[config.mk]
export PLATFORM = ihp-sg13g2
export DESIGN_NAME = imem_port_arb
export DESIGN_NICKNAME = d
export VERILOG_FILES = /design/src/rtl/imem_port_arb.sv
export SDC_FILE = /design/constraint.sdc
export NUM_CORES = 1
export LEC_CHECK = 0
export BUFFER_PORTS_ARGS = -buffer_cell sg13g2_buf_2
export CAP_MARGIN = 20
export CORE_MARGIN = 20
export CORE_UTILIZATION = 45
export DETAILED_ROUTE_END_ITERATION = 6
export PLACE_DENSITY = 0.81
export SETUP_SLACK_MARGIN = 0.02
export SYNTH_ARGS = -nofsm -noshare
export SYNTH_HDL_FRONTEND = slang
export SYNTH_SLANG_ARGS = --single-unit
[constraint.sdc]
create_clock -name clk -period 0.8 [get_ports clk]
set_clock_uncertainty 0.05 [all_clocks]
set_input_delay 0.08 -clock clk [delete_from_list [all_inputs] [get_ports clk]]
set_output_delay 0.08 -clock clk [all_outputs]
set_load 0.05 [all_outputs]
[src/rtl/imem_port_arb.sv]
// rtl/imem_port_arb.sv - fetch/loader arbiter for a single-port instruction memory
// Optional macro IMEM_ARB_FAIR_EN bounds consecutive loader grants while fetch waits.
module imem_port_arb #(
    parameter int MAX_GRANT = 4,
    parameter int ADDR_W    = 32
) (
    input  logic              clk,
    input  logic              rst,
    input  logic              f_req,
    input  logic [ADDR_W-1:0] f_addr,
    output logic              f_gnt,
    output logic              f_rvalid,
    output logic [31:0]       f_rdata,
    output logic              f_err,
    input  logic              l_req,
    input  logic [ADDR_W-1:0] l_addr,
    input  logic [31:0]       l_wdata,
    output logic              l_gnt,
    output logic              mem_en,
    output logic              mem_we,
    output logic [ADDR_W-1:0] mem_addr,
    output logic [31:0]       mem_wdata,
    input  logic [31:0]       mem_rdata
);

    typedef enum logic [1:0] {
        S_IDLE  = 2'd0,
        S_FETCH = 2'd1,
        S_LOAD  = 2'd2
    } state_t;

    localparam logic [ADDR_W-1:0] WORD_MASK = ~ADDR_W'(3);

    state_t             r_state;
    logic               r_mem_en;
    logic               r_mem_we;
    logic [ADDR_W-1:0]  r_mem_addr;
    logic [31:0]        r_mem_wdata;
    logic               r_p1_err;
    logic               r_f_rvalid;
    logic               r_f_err;

    logic               w_fetch_due;
    logic               w_f_gnt;
    logic               w_l_gnt;
    logic               w_f_misal;

`ifdef IMEM_ARB_FAIR_EN
    localparam int CNT_W = $clog2(MAX_GRANT) + 1;
    logic [CNT_W-1:0]   r_starve;

    assign w_fetch_due = f_req && (r_starve == CNT_W'(MAX_GRANT));
`else
    assign w_fetch_due = 1'b0;
`endif

    // Loader wins ties unless the fetch side has waited out its allowance.
    assign w_l_gnt   = rst && l_req && !w_fetch_due;
    assign w_f_gnt   = rst && f_req && !w_l_gnt;
    assign w_f_misal = (f_addr & ~WORD_MASK) != '0;

    always_ff @(posedge clk) begin
        if (!rst) begin
            r_state     <= S_IDLE;
            r_mem_en    <= 1'b0;
            r_mem_we    <= 1'b0;
            r_mem_addr  <= '0;
            r_mem_wdata <= '0;
            r_p1_err    <= 1'b0;
            r_f_rvalid  <= 1'b0;
            r_f_err     <= 1'b0;
        end else begin
            r_mem_en <= w_l_gnt || (w_f_gnt && !w_f_misal);
            r_mem_we <= w_l_gnt;
            if (w_l_gnt) begin
                r_mem_addr  <= l_addr & WORD_MASK;
                r_mem_wdata <= l_wdata;
            end else if (w_f_gnt) begin
                r_mem_addr  <= f_addr & WORD_MASK;
            end

            if (w_l_gnt)
                r_state <= S_LOAD;
            else if (w_f_gnt)
                r_state <= S_FETCH;
            else
                r_state <= S_IDLE;

            // S_FETCH doubles as the first stage of the read-return pipeline.
            r_p1_err   <= w_f_gnt && w_f_misal;
            r_f_rvalid <= (r_state == S_FETCH);
            r_f_err    <= (r_state == S_FETCH) && r_p1_err;
        end
    end

`ifdef IMEM_ARB_FAIR_EN
    always_ff @(posedge clk) begin
        if (!rst)
            r_starve <= '0;
        else if (w_l_gnt && f_req)
            r_starve <= r_starve + 1'b1;
        else
            r_starve <= '0;
    end
`endif

    assign f_gnt     = w_f_gnt;
    assign l_gnt     = w_l_gnt;
    assign mem_en    = r_mem_en;
    assign mem_we    = r_mem_we;
    assign mem_addr  = r_mem_addr;
    assign mem_wdata = r_mem_wdata;
    assign f_rvalid  = r_f_rvalid;
    assign f_err     = r_f_err;
    assign f_rdata   = (r_f_rvalid && !r_f_err) ? mem_rdata : 32'h0;

endmodule

==> flow_summary.toml, run 1 <==
[status]
run_status = "stopped before the end"
lastStage = "global routing"
flow.first_error = "[ERROR DPL-0033] detailed placement checks failed during check placement."

[yosys]
post_synth_inst_count = 329
netlist_area_um2 = 6341
synthFlopType = "dfrbpq_1"
synth-seq-area-share_pct = 52.53
ys.warnings.count = 1
syn_avg_cell_area_um2 = 19.27
ys_seq_elements = 68
synth_cell_type_count = 20

[clock_tree]
cts_sinks = 68
cts_root_buffer = "buf_4"
cts-root-to-sink-buffers = 2
num_cts_buffers = 17
cts_htree_levels = 4

[timing]
timing.grt.repair.worst_endpoint = "f_rdata[25]"
worst-ep-kind = "primary output"

[die]
overall_die_height_um = 158.7
io_pins = 234
die_width_um = 158.7
std_cell_rows = 30
initial_core_util_pct = 47.36

[placed_design]
finalWeightedCongestion = 0.6513
place_hpwl_um = 15030
io_buffer_count = 229

[global_route]
grt_max_degree = 17
number_of_antenna_violations_at_the_first_check_in_global_routing = 0
what timing repair did:
action / CTS
setup endpoints to repair: 98
resized for setup: 252
hold buffers: 98
setup buffers: 1
hold endpoints to repair: 64
metrics by stage:
step | area [µm²] | setup slack (ns) | instances
CTS | 12820 | -0.3690 | 778
detailed placement | 9146 | -0.07626 | 647
global placement | 9146 | -0.04050 | 647
floorplan | 6895 | -0.07675 | 397
cells in the mapped netlist, types with 3 or more instances:
master | number | area share, %
a21oi_1 | 31 | 4.4
nand2b_1 | 30 | 4.3
and2_1 | 67 | 9.6
dfrbpq_1 | 68 | 53
buf_16 | 4 | 2.9
mux2_1 | 27 | 7.7
mux2_2 | 5 | 1.6
buf_4 | 3 | 0.69
buf_2 | 9 | 1.3
buf_8 | 12 | 4.5
o21ai_1 | 60 | 8.6
kinds of logic after synthesis:
| logic type | count (synthesis) | share of synthesized area, % |
|---|---|---|
| AOI/OAI and AO/OA | 91 | 13.02 |
| buffers and inverters | 31 | 9.814 |
| DFF | 68 | 52.53 |
| muxes | 32 | 9.299 |
| other | 2 | 0.2289 |
| and+or+nand+nor | 105 | 15.11 |
==> inputs of run 2 (changes only) <==
Settings changed: CORE_UTILIZATION 45 to 40, PLACE_DENSITY 0.81 to default, PLACE_DENSITY_LB_ADDON from default to 0.15, SETUP_SLACK_MARGIN 0.02 to default.
==> run 2 against run 1 <==
  * The flow now finishes, with violations (fanout limit, setup timing)
  * Area after synthesis unchanged
  * Synthesized cell count unchanged
==> flow_summary.toml, run 2 <==
[die]
initial_core_util_pct = 41.85
overall_die_height_um = 165.9
taps = 0
io_pins = 234
core_um2 = 15150
die_width_um = 165.9
std_cell_rows = 32
die-area_um2 = 27530

[yosys]
synthFlopType = "dfrbpq_1"
synthTopCellsByArea = "dfrbpq_1 (53%), and2_1 (9.6%), o21ai_1 (8.6%)"
synthDominantCellAreaShare_pct = 52.53
ys_seq_elements = 68
synth-seq-area-share_pct = 52.53
netlist_area_um2 = 6341
synth_most_common_cell = "dfrbpq_1"
yosys_top_cell_by_area = "dfrbpq_1"
syn_avg_cell_area_um2 = 19.27
synth_cell_type_count = 20
most_frequent_cells_after_synthesis = "dfrbpq_1 (68), and2_1 (67), o21ai_1 (60)"
ys.warnings.count = 1
post_synth_inst_count = 329

[global_route]
gr-usage-all-layers_pct = 10.83
grt_max_degree = 17
number_of_global_route_vias_before_repair = 4009
grt_first_pass_wirelength_um = 32830
number_of_antenna_violations_at_the_first_check_in_global_routing = 0
globalRouteOverflowTotal = 0

[timing]
timing.slew.headroom_pct = 92.05
fanout_violations = 1
setup_violations = 32
layout_min_cycle_time_ns = 1.200
timing.final.ws_setup_ns = -0.3999
min_period_over_period_pct = 150.0
slew_violations = 0
rsz_0062_raised_after_global_routing = "true"
worst_margin_slew_ns = 0.1994
timing.final.hold_violations = 0
achievable_frequency_mhz = 833.4
setup-tns-final_ns = -11.53

[hold_path]
hold_path_depth = 4
hold_end = "mem_addr[3]$_SDFFE_PN0P_"
min-delay-path-class = "primary input to register"
min_from = "rst"

[clock_tree]
cts_htree_levels = 4
num_cts_buffers = 17
clk-insertion-delay-late_ns = 0.32
worst_setup_hold_path_clk_slew_ns = 0.04
cts_sinks = 68
cts_root_buffer = "buf_4"
cts_tree = "done"
cts-root-to-sink-buffers = 2

[detailed_routing]
vias_after_detailed_routing = 4136
drcViolationCount = 0
drt-vias-per-instance = 5.255
firstDrtPassIters = 5
drt_wl_total_um = 24900
antenna_left = 0
detail_route.iter0.violations = 337
post_drt_wl_per_cell_um = 31.64

[layout]
layout_common_cells = "buf_2 (137), buf_8 (131), dlygate4sd3_1 (99)"
layout.core_utilization_pct = 84.71
area_growth_pct = 102.4
fin_nets = 909
layout.cells.non_filler = 787
layout.filler_cells = 457
share_of_cells_above_drive_strength_1_pct = 47.78
largest_register_ff_count = 32
antennaDiodeCount = 0
most_frequent_standard_cell_in_the_layout_excluding_fill_and_tap_cells = "buf_2"

[placed_design]
numPlacedInstances = 657
place_hpwl_um = 14420
finalWeightedCongestion = 0.6473
place_worst_setup_slack_ns = -0.06911
io_buffer_count = 229

[setup_path]
arrival_ns = 1.07
worst-r2r-setup-slack_ns = 0.06
worst_path_most_repeated_cell = "buf_8"
reg2reg_to = "mem_addr[5]$_SDFFE_PN0P_"
worst-setup-path-type = "register to output pin"
timing.critical_path.cells = "nor2b_2, buf_8, buf_1, and2_2, buf_8"
worstRegToRegCells = 3
worst_path_max_delay_cell = "dfrbpq_2"
crit_path_max_fanout = 8
critical_register_to_register_path_startpoint = "mem_addr[5]$_SDFFE_PN0P_"
crit_path_max_incr_delay_ns = 0.19
startpoint_type = "register"
cp.required_ns = 0.67
crit_path_end_kind = "output pin"

[power]
power-per-cell-area_nw_per_um2 = 753.4
vdd_ir_drop_max_uv = 13390
cellLeakagePower_nw = 336.4

[status]
violations = "fanout limit, setup timing"
run_status = "finished, violations left"

[run]
max_cap_viol = 0
==> run 2: cell counts after synthesis <==
Identical to the previous run, type by type.
==> run 2: timing repair <==
action / CTS / global route
setup buffers: 0 / 2
hold endpoints to repair: 64 / 0
hold buffers: 99 / 0
setup endpoints to repair: 93 / 97
gates cloned: 0 / 0
pin swaps: 3 / 4
gates resized for setup: 150 / 110
==> run 2: power by group <==
part / switching (mW) / internal [mW]
registers: 0.123 / 4.89
clock network: 1.02 / 1.55
logic: 0.920 / 1.16
total: 2.07 / 7.60
==> run 2: worst max-delay path by stage <==
stage                                    from          end  slack [ns]  depth (start not counted)
after floorplan           f_rvalid$_SDFF_PN0_   f_rdata[0]       -0.08                          3
after global placement    f_rvalid$_SDFF_PN0_  f_rdata[12]       -0.05                          5
after detailed placement  f_rvalid$_SDFF_PN0_  f_rdata[24]       -0.07                          5
after CTS                 f_rvalid$_SDFF_PN0_   f_rdata[2]       -0.36                          5
after global routing      f_rvalid$_SDFF_PN0_  f_rdata[30]       -0.45                          5
final                     f_rvalid$_SDFF_PN0_  f_rdata[30]       -0.40                          5
==> run 2: final cells by class <==
type / instances / area, µm² / share of cell area (%)
Timing Repair Buffer: 391 / 5982 / 46.60
Sequential cell: 68 / 3440 / 26.80
Multi-Input combinational cell: 228 / 2431 / 18.94
Tie cell: 70 / 508.0 / 3.958
Clock buffer: 17 / 391.9 / 3.053
Clock inverter: 12 / 65.32 / 0.5088
Inverter: 1 / 18.14 / 0.1413
==> run 2: metal layers <==
| metal | global-route usage [%] | vias up | wire (µm) |
|---|---|---|---|
| Metal1 | - | 1998 | - |
| Metal2 | 29.90 | 1983 | 14040 |
| Metal3 | 14.95 | 152 | 9500 |
| Metal4 | 0.3085 | 3 | 1354 |
| Metal5 | 0 | - | 7 |
==> run 2: critical path, delay by kind of cell, from the launching register on <==
family                 cells  cell delay [ns]
AND/OR/NAND/NOR            2             0.27
flip-flops                 1             0.19
buffers and inverters      3             0.30
==> run 2: kinds of logic after synthesis <==
family          share of synthesized area [%]
compound gates                          13.02
buf+inv                                 9.814
flops                                   52.53
mux                                     9.299
other cells                            0.2289
simple gates                            15.11
==> run 2: metrics by stage <==
step           cell area, µm²  hold slack [ns]  power, mW
2_1_floorplan            6895           0.1571      5.803
3_3_place_gp             9172           0.1997      6.287
3_5_place_dp             9172           0.2012      6.313
4_1_cts                 12280         0.008559      9.353
5_1_grt                 12840          0.02657      9.932
6_report                12840          0.03046      9.671
(Power assumes the default switching activity.)
==> inputs of run 3 (changes only) <==
Settings changed: MAX_ROUTING_LAYER from default to Metal4, SETUP_SLACK_MARGIN from default to 0.3.
==> run 3 against run 2 <==
  * The flow finishes with violations (hold timing, fanout limit, setup timing)
  * Register-to-register slack improved by 0.05 ns
  * Design area fell by 4.0%
  * Hold slack got worse by 0.16 ns
  * Core utilization fell by 3.4 points
  * Cell count fell by 2.3%
  * Maximum frequency fell by 5.2%
  * Critical path depth did not move
  * Largest cell class unchanged
  * Highest routed layer is now Metal4
==> flow_summary.toml, run 3 (synthesis gave the netlist of run 2 again) <==
[clock_tree]
cts_htree_levels = 4
cts_tree = "done"
worst_setup_hold_path_clk_slew_ns = 0.04
cts_root_buffer = "buf_4"
cts-root-to-sink-buffers = 2
num_cts_buffers = 17
clk-insertion-delay-late_ns = 0.33
cts_sinks = 68

[timing]
layout_min_cycle_time_ns = 1.265
achievable_frequency_mhz = 790.4
timing.final.ws_setup_ns = -0.4653
fanout_violations = 1
worst_margin_slew_ns = 0.1919
timing.slew.headroom_pct = 92.34
hold-worst-slack_ns = -0.1302
setup_violations = 34
slew_violations = 0
rsz_0062_raised_after_global_routing = "true"
timing.final.hold_violations = 57
min_period_over_period_pct = 158.2

[status]
run_status = "finished, violations left"
violations = "hold timing, fanout limit, setup timing"

[layout]
layout.cells.non_filler = 769
layout.filler_cells = 544
finish.instance_area_um2 = 12330
layout_common_cells = "buf_2 (150), buf_8 (136), tiehi (68)"
antennaDiodeCount = 0
fin_nets = 890
area_growth_pct = 94.39
most_frequent_standard_cell_in_the_layout_excluding_fill_and_tap_cells = "buf_2"
share_of_cells_above_drive_strength_1_pct = 52.15
largest_register_ff_count = 32

[detailed_routing]
drt_wl_total_um = 22750
firstDrtPassIters = 6
detail_route.iter0.violations = 263
vias_after_detailed_routing = 3873
post_drt_wl_per_cell_um = 29.59
antenna_left = 0
drt-vias-per-instance = 5.036
drcViolationCount = 0

[placed_design]
dpl-instance-area_um2 = 9174
finalWeightedCongestion = 0.8413
io_buffer_count = 229
numPlacedInstances = 643
place_hpwl_um = 14050

[setup_path]
crit_path_end_kind = "output pin"
crit_path_max_incr_delay_ns = 0.20
startpoint_type = "register"
arrival_ns = 1.14
cp.required_ns = 0.67
crit_buf_inv = 3
timing.critical_path.cells = "nor2b_2, buf_2, buf_1, and2_2, buf_8"
critPathTopFamily = "buffers and inverters"
worst-setup-path-type = "register to output pin"
worst_path_max_delay_cell = "dfrbpq_2"
crit_path_max_fanout = 5

[power]
vdd_ir_drop_max_uv = 14950
cellLeakagePower_nw = 348.4
post_layout_total_power_mw = 9.572
power-per-cell-area_nw_per_um2 = 776.5

[die]
die_width_um = 165.9
initial_core_util_pct = 41.85
io_pins = 234
overall_die_height_um = 165.9
core_um2 = 15150
die-area_um2 = 27530
taps = 0
std_cell_rows = 32

[global_route]
number_of_global_route_vias_before_repair = 3879
grt_max_degree = 17
globalRouteOverflowTotal = 0
gr-usage-all-layers_pct = 14.14
number_of_antenna_violations_at_the_first_check_in_global_routing = 0
grt_first_pass_wirelength_um = 30740

[hold_path]
min-delay-path-class = "primary input to register"

[run]
max_cap_viol = 0
==> run 3: final timing paths <==
check                                 from  cells after the start  slack, ns                         to
setup / recovery       f_rvalid$_SDFF_PN0_                      5      -0.47                f_rdata[26]
hold / removal                         rst                      3      -0.13  mem_addr[23]$_SDFFE_PN0P_
setup reg to reg  mem_addr[2]$_SDFFE_PN0P_                      4       0.11   mem_addr[2]$_SDFFE_PN0P_
hold reg to reg        r_p1_err$_SDFF_PN0_                      1       0.22           f_err$_SDFF_PN0_
==> run 3: area by class of cell <==
class | count | area [µm²] | area share, %
Clock buffer | 18 | 399.2 | 3.238
Clock inverter | 12 | 65.32 | 0.5299
Inverter | 1 | 34.47 | 0.2797
Multi-Input combinational cell | 228 | 2437 | 19.77
Sequential cell | 68 | 3451 | 28.00
Tie cell | 70 | 508.0 | 4.121
Timing Repair Buffer | 372 | 5432 | 44.07
==> run 3: repair_timing <==
action / CTS / global route
pin swaps: 11 / 11
endpoints found under the setup margin: 161 / 164
hold buffers: 27 / 3
gates resized for setup: 221 / 16
gates cloned: 0 / 0
endpoints found under the hold margin: 65 / 63
setup buffers: 47 / 19
==> run 3: routing by layer <==
| metal | part of all wire (%) | GRT usage, % | wire length (µm) |
|---|---|---|---|
| Metal2 | 57 | 27.12 | 12980 |
| Metal5 | 0 | - | 0 |
| Metal3 | 40 | 14.78 | 9052 |
| Metal4 | 3.2 | 0.3410 | 717 |
==> run 3: where the power goes <==
group	switching (mW)	internal, mW	total, mW
registers	0.112	4.90	5.01
clock network	1.02	1.57	2.59
logic	0.894	1.08	1.97
==> run 3: worst register-to-register path, stage delays in order, from the launching register on <==
cell and delay [ns]:
dfrbpq_2 0.19, buf_2 0.08, buf_2 0.08, o21ai_1 0.09
a21oi_1 0.08
==> run 3: per-stage QoR <==
step                util [%]  TNS (ns)  worst slack, ns
finish                 81.35    -12.96          -0.4653
global route           81.35    -15.03          -0.5150
CTS                    79.65    -11.86          -0.3927
detailed placement     60.54    -1.946         -0.09698
global placement       60.54    -1.451         -0.07441
floorplan                  -    -2.315         -0.07675
==> inputs of run 4 (changes only) <==
Settings changed: CELL_PAD_IN_SITES_DETAIL_PLACEMENT from default to 1, CELL_PAD_IN_SITES_GLOBAL_PLACEMENT from default to 1, CORE_MARGIN 20 to 24, CORE_UTILIZATION 40 to 34, SETUP_SLACK_MARGIN 0.3 to default.
==> run 4 against run 3 <==
  * Cell count increased by 5.5%
  * Critical path depth is the same
  * Highest routed layer unchanged
  * First-iteration DRC count is 31% higher
  * Die area increased by 24%
  * Largest cell class unchanged
  * Worst setup slack improved by 0.045 ns
  * Critical endpoint is now f_rdata[11]
  * Non-clock buffer count grew 40
  * Via count up 10%
  * The flow finishes with violations (fanout limit, setup timing)
==> flow_summary.toml, run 4 (synthesis gave the netlist of run 2 again) <==
[placed_design]
finalWeightedCongestion = 0.7887
place_hpwl_um = 16740
io_buffer_count = 229
dpl-instance-area_um2 = 9154

[detailed_routing]
drt-vias-per-instance = 5.259
detail_route.iter0.violations = 344
drt_wl_total_um = 30050
vias_after_detailed_routing = 4265
post_drt_wl_per_cell_um = 37.05
antenna_left = 0
drcViolationCount = 0
firstDrtPassIters = 4

[setup_path]
crit_path_max_incr_delay_ns = 0.19
crit_path_end_kind = "output pin"
worst-setup-path-type = "register to output pin"
timing.critical_path.cells = "nor2b_2, buf_8, buf_1, and2_2, buf_8"
crit_path_max_fanout = 6
worst_path_max_delay_cell = "dfrbpq_2"
worst_path_most_repeated_cell = "buf_8"
cp.required_ns = 0.67
arrival_ns = 1.09
startpoint_type = "register"

[status]
violations = "fanout limit, setup timing"
run_status = "finished, violations left"

[power]
vdd_ir_drop_max_uv = 11850
cellLeakagePower_nw = 400.5
power-per-cell-area_nw_per_um2 = 754.1

[clock_tree]
cts-root-to-sink-buffers = 2
cts_tree = "done"
worst_setup_hold_path_clk_slew_ns = 0.04
cts_htree_levels = 4
cts_root_buffer = "buf_4"
cts_sinks = 68
num_cts_buffers = 17
clk-insertion-delay-late_ns = 0.33

[timing]
worst_margin_slew_ns = 0.1884
fanout_violations = 1
layout_min_cycle_time_ns = 1.220
timing.final.ws_setup_ns = -0.4200
slew_violations = 0
rsz_0062_raised_after_global_routing = "true"
setup-tns-final_ns = -12.34
min_period_over_period_pct = 152.5
timing.slew.headroom_pct = 92.49
timing.final.hold_violations = 0
achievable_frequency_mhz = 819.7
setup_violations = 35

[die]
taps = 0
core_um2 = 18040
die-area_um2 = 34070
overall_die_height_um = 184.6
die_width_um = 184.6
initial_core_util_pct = 35.16
std_cell_rows = 35
io_pins = 234

[layout]
multiInputGateArea_um2 = 2431
finish.instance_area_um2 = 13040
antennaDiodeCount = 0
area_growth_pct = 105.7
most_frequent_standard_cell_in_the_layout_excluding_fill_and_tap_cells = "buf_2"
layout.filler_cells = 1044
largest_register_ff_count = 32
share_of_cells_above_drive_strength_1_pct = 46.73
fin_nets = 930
layout_common_cells = "buf_2 (137), buf_8 (130), dlygate4sd3_1 (96)"
sequential_cell_area_um2 = 3446

[global_route]
number_of_global_route_vias_before_repair = 4372
globalRouteOverflowTotal = 0
number_of_antenna_violations_at_the_first_check_in_global_routing = 0
grt_first_pass_wirelength_um = 37750
grt_max_degree = 17
gr-usage-all-layers_pct = 14.36

[hold_path]
min-delay-path-class = "primary input to register"

[run]
max_cap_viol = 0
==> run 4: changes by cell type in the layout (fill, tap and decap cells not counted), sizes merged <==
cell and delta:
buf -24, dlygate4sd3 +66
==> run 4: per-layer routing <==
| metal | vias up | global-route usage, % | wire length, µm |
|---|---|---|---|
| Metal5 | - | - | 0 |
| Metal4 | 0 | 0.3312 | 1245 |
| Metal3 | 122 | 13.83 | 10780 |
| Metal2 | 2100 | 29.09 | 18020 |
| Metal1 | 2043 | - | - |
==> run 4: what timing repair did <==
action                                  CTS  global route
endpoints found under the setup margin   98            98
hold buffers                             96             0
gates resized for setup                 194            75
endpoints found under the hold margin    64             0
pin swaps                                 0             3
setup buffers                             0            28
==> run 4: cell type report <==
type                    count  share of cell area (%)
clock buffers              20                   3.172
clock inverters            12                  0.5008
inverters                   1                  0.1391
multi-input cells         228                   18.64
flip-flops and latches     68                   26.42
tie cells                  70                   3.895
repair buffers            412                   47.23
==> run 4: worst paths after layout <==
path	from	endpoint	depth (start not counted)	slack, ns
setup / recovery	f_rvalid$_SDFF_PN0_	f_rdata[11]	5	-0.42
hold / removal	l_req	mem_wdata[16]$_SDFFE_PN0P_	3	0.03
setup reg to reg	mem_addr[17]$_SDFFE_PN0P_	mem_addr[17]$_SDFFE_PN0P_	3	0.06
hold reg to reg	r_p1_err$_SDFF_PN0_	f_err$_SDFF_PN0_	1	0.21
==> run 4: where the power goes <==
part	internal [mW]	switching [mW]	total, mW
clock network	1.59	1.05	2.65
registers	4.90	0.127	5.02
logic	1.18	0.983	2.17
total	7.67	2.16	9.84
==> run 4: through the flow <==
| step | std cells | power [mW] | worst slack (ns) | hold slack, ns | utilization (%) |
|---|---|---|---|---|---|
| 6_report | 811 | 9.836 | -0.4200 | 0.02983 | 72.31 |
| 4_1_cts | 784 | 9.604 | -0.3683 | 0.01572 | 69.59 |
| 3_5_place_dp | 656 | 6.335 | -0.07844 | 0.2041 | 50.75 |
| 2_1_floorplan | 397 | 5.803 | -0.07675 | 0.1571 | - |
| 3_3_place_gp | 656 | 6.300 | -0.05032 | 0.2013 | 50.75 |
| 5_1_grt | 811 | 10.16 | -0.4862 | 0.01855 | 72.31 |
==> run 4: critical path, delay by kind of cell, from the launching register on <==
| family | cells | cell delay, ns |
|---|---|---|
| and+or+nand+nor | 2 | 0.27 |
| buffers and inverters | 3 | 0.29 |
| DFF | 1 | 0.19 |
